===== src/rtl/time_mode_sequencer.sv =====
// rtl/time_mode_sequencer.sv - selects one of NCH time-field channels with button advance and inactivity return
//
// Ports:
//   clk      in   system clock, all state updates on rising edge
//   rst      in   synchronous active-high reset
//   ch_data  in   NCH*W packed channels, channel k at [k*W +: W]
//   adv      in   debounced mode-button level, each rising edge advances sel
//   lock     in   freezes sel and inactivity timer while high
//   sel      out  currently selected channel index
//   out      out  registered copy of the selected channel
//   chg      out  one-cycle pulse after any edge on which sel changed
//   blink    out  display blink enable (only with TIME_MODE_BLINK_EN, else 0)
//
// Optional feature macro: TIME_MODE_BLINK_EN
module time_mode_sequencer #(
    parameter int NCH        = 3,
    parameter int W          = 3,
    parameter int SELW       = 2,
    parameter int TIMEOUT    = 16,
    parameter int BLINK_HALF = 4
) (
    input  logic             clk,
    input  logic             rst,
    input  logic [NCH*W-1:0] ch_data,
    input  logic             adv,
    input  logic             lock,
    output logic [SELW-1:0]  sel,
    output logic [W-1:0]     out,
    output logic             chg,
    output logic             blink
);

    localparam int TW = (TIMEOUT > 2) ? $clog2(TIMEOUT) : 1;
    localparam logic [SELW-1:0] SEL_LAST  = SELW'(NCH - 1);
    localparam logic [TW-1:0]   TIMER_END = TW'(TIMEOUT - 1);

    logic            adv_q;
    logic            adv_rise;
    logic [SELW-1:0] sel_nxt;
    logic [TW-1:0]   timer;
    logic [TW-1:0]   timer_nxt;
    logic [W-1:0]    sel_data;

    assign adv_rise = adv & ~adv_q;

    always_comb begin
        sel_nxt   = sel;
        timer_nxt = timer;
        if (sel > SEL_LAST) begin
            // Unreachable encodings recover to the normal display.
            sel_nxt   = '0;
            timer_nxt = '0;
        end else if (lock) begin
            sel_nxt   = sel;
            timer_nxt = timer;
        end else if (adv_rise) begin
            sel_nxt   = (sel == SEL_LAST) ? '0 : sel + 1'b1;
            timer_nxt = '0;
        end else if (sel == '0) begin
            timer_nxt = '0;
        end else if (timer == TIMER_END) begin
            sel_nxt   = '0;
            timer_nxt = '0;
        end else begin
            timer_nxt = timer + 1'b1;
        end
    end

    // Mux on the registered sel, so out lags a sel change by one edge.
    always_comb begin
        sel_data = '0;
        for (int k = 0; k < NCH; k++) begin
            if (sel == SELW'(k)) begin
                sel_data = ch_data[k*W +: W];
            end
        end
    end

    always_ff @(posedge clk) begin
        if (rst) begin
            adv_q <= 1'b0;
            sel   <= '0;
            timer <= '0;
            chg   <= 1'b0;
            out   <= '0;
        end else begin
            // adv_q tracks adv even while locked so a press made during
            // lock is not replayed when lock drops.
            adv_q <= adv;
            sel   <= sel_nxt;
            timer <= timer_nxt;
            chg   <= (sel_nxt != sel);
            out   <= sel_data;
        end
    end

`ifdef TIME_MODE_BLINK_EN
    localparam int BW = (BLINK_HALF > 2) ? $clog2(BLINK_HALF) : 1;
    localparam logic [BW-1:0] BLINK_END = BW'(BLINK_HALF - 1);

    logic [BW-1:0] blink_cnt;

    always_ff @(posedge clk) begin
        if (rst) begin
            blink_cnt <= '0;
            blink     <= 1'b0;
        end else if (sel_nxt != sel) begin
            // Every selection change restarts the phase with blink on.
            blink_cnt <= '0;
            blink     <= (sel_nxt != '0);
        end else if (sel == '0 || lock) begin
            blink_cnt <= '0;
            blink     <= 1'b0;
        end else if (blink_cnt == BLINK_END) begin
            blink_cnt <= '0;
            blink     <= ~blink;
        end else begin
            blink_cnt <= blink_cnt + 1'b1;
        end
    end
`else
    assign blink = 1'b0;
`endif

endmodule


===== config.mk =====
export PLATFORM = ihp-sg13g2
export DESIGN_NAME = time_mode_sequencer
export DESIGN_NICKNAME = d
export VERILOG_FILES = /design/src/rtl/time_mode_sequencer.sv
export SDC_FILE = /design/constraint.sdc
export NUM_CORES = 1
export LEC_CHECK = 0
export ABC_AREA = 1
export CORE_AREA = 20 20 83 86
export CTS_BUF_LIST = sg13g2_buf_2
export CTS_CLUSTER_SIZE = 4
export DETAILED_ROUTE_END_ITERATION = 8
export DIE_AREA = 0 0 103 106
export DONT_BUFFER_PORTS = 1
export PLACE_DENSITY = 0.46
export SLEW_MARGIN = 20
export SYNTH_ARGS = -nofsm -noshare
export SYNTH_HDL_FRONTEND = slang
export SYNTH_SLANG_ARGS = --single-unit

===== constraint.sdc =====
create_clock -name clk -period 1.3 [get_ports clk]
set_input_delay 0.26 -clock clk [delete_from_list [all_inputs] [get_ports clk]]
set_output_delay 0.26 -clock clk [all_outputs]
set_load 0.02 [all_outputs]

==> run summary <==
Post-cts resize count: 0
Min Tclk post-route: 0.959 ns
Worst slew margin: 92.7%
Clock Power Share: 19.0%
Global route overflow: 0
Slew Viols, Final: 0
Leak Pwr: 171 nW
Switching share of total power: 16.5%
Slowest cell on crit path: dfrbpq_1
Die Width: 103 um
Die height: 106 um
WL Metal4: 24 um
Antenna-violating nets left: 0
Antenna violations before repair: 0
Diodes inserted: 0
Root Driver: buf_2
Netlist cell types: 20
Vias per cell: 5.26
Worst Max-Slew Pin Slew: 0.184 ns
Crit path DAT: 1.01 ns
Hold_ws: 0.136 ns
Post-CTS Setup Bufs: 0
Unrepaired setup endpoints after global routing: false
Mapped Cells: 60
Worst Path Max Fanout: 6
GRT Overall Usage: 2.33%
P_sw: 0.105 mW
Io pins: 20
Port Buffers: 0
Power Total: 0.637 mW
CTS Buf Count: 3
Peak Freq: 1040 MHz
Die ar.: 10900 um2
Crit-path max cell delay: 0.30 ns
Metal3 Wirelength: 674 um
CTS sink count: 11
Share of total power in sequential cells: 76.1%
Later-pin clock latency in the skew report: 0.17 ns
Post-DP HPWL: 1370 um
Synth-to-Final Area Change: 10.2%
1st-iter DRT viols: 15
DRC viols: 0
Initial core utilization: 25.5%
Critical path, cell by cell: nor2_1 > nand2_1 > nand3_1 > nand2b_1 > a21oi_2
# setup viols final: 0
Synth Cell Area: 962 um2
Placed cells: 69
CTS tree: done
DR pass1 iterations: 3
Design area: 1060 um2
Worst hold path type: in2reg
First-pass GRT wire length: 2530 um
Max Cap Viol: 0
Placeable Area: 3770 um2
Routed vias: 384
Comb power frac: 4.9%
Vias in the first global route: 398
Final WL: 1630 um
Fin nets: 87
Clock Pin Slew Worst Setup and Hold Paths: 0.07 ns
Final worst-path cycle share: 73.8%
Synthesized area per cell: 16.0 um2
Status: complete, no violations
Internal Power: 0.531 mW
Yosys reg bits: 11
Row cnt: 16
Largest net degree at the start of global routing: 8
Clock skew: 0.00104 ns
Final Hold Viols: 0
PD cells: 601 nW/um2
Dpl cell area: 1030 um2
Hold_buf cts: 0
Wl on Metal2: 933 um
Fraction of layout cells with a size suffix above 1: 8.22%
Yosys warns: 1
Post-synthesis sequential area ratio: 56.0%
Sum Neg Setup Slack: 0 ns
GP Congestion: 0.471
Layout Cells excl Fill: 73
Max Buffers Root-to-Sink: 2
CTS H-tree depth: 1
Worst IR Drop VDD: 1.68 mV
Crit end category: flip-flop
Required @ worst endpoint: 1.35 ns
N_taps: 0
Max-fanout violation count: 0
Critical Path Start Type: flip-flop
Crit Path Category: reg2reg
WL/cell: 22.4 um
[final cells by class]
cell class                 count  area, um2
tie                           12       87.1
sequential                    11        539
multi-input combinational     39        357
clock buffer                   3       27.2
fill                         263       2710
inverter                       7       43.5
clock inverter                 1       5.44
[power groups by stage]
| stage | clock network, mW | registers [mW] | logic [mW] |
|---|---|---|---|
| finish | 0.121 | 0.484 | 0.0312 |
| global route | 0.141 | 0.484 | 0.0376 |
| CTS | 0.129 | 0.484 | 0.0310 |
| detailed placement | 0 | 0.493 | 0.0309 |
| global placement | 0 | 0.493 | 0.0313 |
| floorplan | 0 | 0.490 | 0.0274 |
[layer usage]
metal	share of wire (%)	global-route usage [%]	up-vias
Metal1	-	-	219
Metal2	57	6.62	162
Metal3	41	3.23	3
Metal4	1.5	0	0
Metal5	0	0	-
[logic make-up after synthesis]
family,Yosys count,share of synthesized area [%]
other,2,1.51
AOI/OAI and AO/OA,13,13.4
and+or+nand+nor,25,22.3
buffers and inverters,8,5.28
xor gates and xnor gates,1,1.51
DFF,11,56.0
[metrics by stage]
step,worst slack (ns),utilization [%]
floorplan,0.483,-
global placement,0.379,27.2
finish,0.341,28.1
CTS,0.306,28.1
detailed placement,0.334,27.2
global route,0.176,28.1
[worst max-delay path, delay by kind of cell, from the launching register on]
kind            cells  cell delay [ns]
compound gates      1             0.05
flops               1             0.30
simple gates        4             0.49
[layout by cell type, fill, tap and decap left out, drive strengths merged]
master / count
xor2: 1
nand2b: 1
a21oi: 9
nand3b: 1
buf: 3
and3: 1
tielo: 1
a22oi: 3
tiehi: 11
nor2: 4
nand3: 4
nand2: 9
inv: 8
o21ai: 1
nor2b: 3
nor3: 2
dfrbpq: 11
[state kept, by name (all words and copies together) (netlist names)]
register	flops
timer	4
out	3
sel	2
adv_q	1
chg	1
[synth_stat cells, drive strengths merged]
| cell type | instances | area (um2) |
|---|---|---|
| tiehi | 1 | 7.26 |
| inv | 7 | 43.5 |
| buf | 1 | 7.26 |
| nand3b | 1 | 12.7 |
| nor2 | 4 | 29.0 |
| nor3 | 2 | 18.1 |
| nand3 | 4 | 36.3 |
| a22oi | 3 | 32.5 |
| nor2b | 3 | 27.2 |
| a21oi | 9 | 87.1 |
| dfrbpq | 11 | 539 |
| and3 | 1 | 12.7 |
| nand2 | 9 | 68.9 |
| tielo | 1 | 7.26 |
| nand2b | 1 | 9.07 |
| xor2 | 1 | 14.5 |
| o21ai | 1 | 9.07 |
[path summary, 6_finish.rpt]
path | from | endpoint | slack [ns] | cells past startpoint
max | sel[0]$_SDFF_PP0_ | timer[3]$_SDFFE_PP0N_ | 0.34 | 5
min | rst | out[0]$_SDFF_PP0_ | 0.14 | 1
max reg2reg | sel[0]$_SDFF_PP0_ | timer[3]$_SDFFE_PP0N_ | 0.34 | 5
min reg2reg | timer[3]$_SDFFE_PP0N_ | timer[3]$_SDFFE_PP0N_ | 0.31 | 2
No activity file was read; power rests on OpenSTA's default activity.
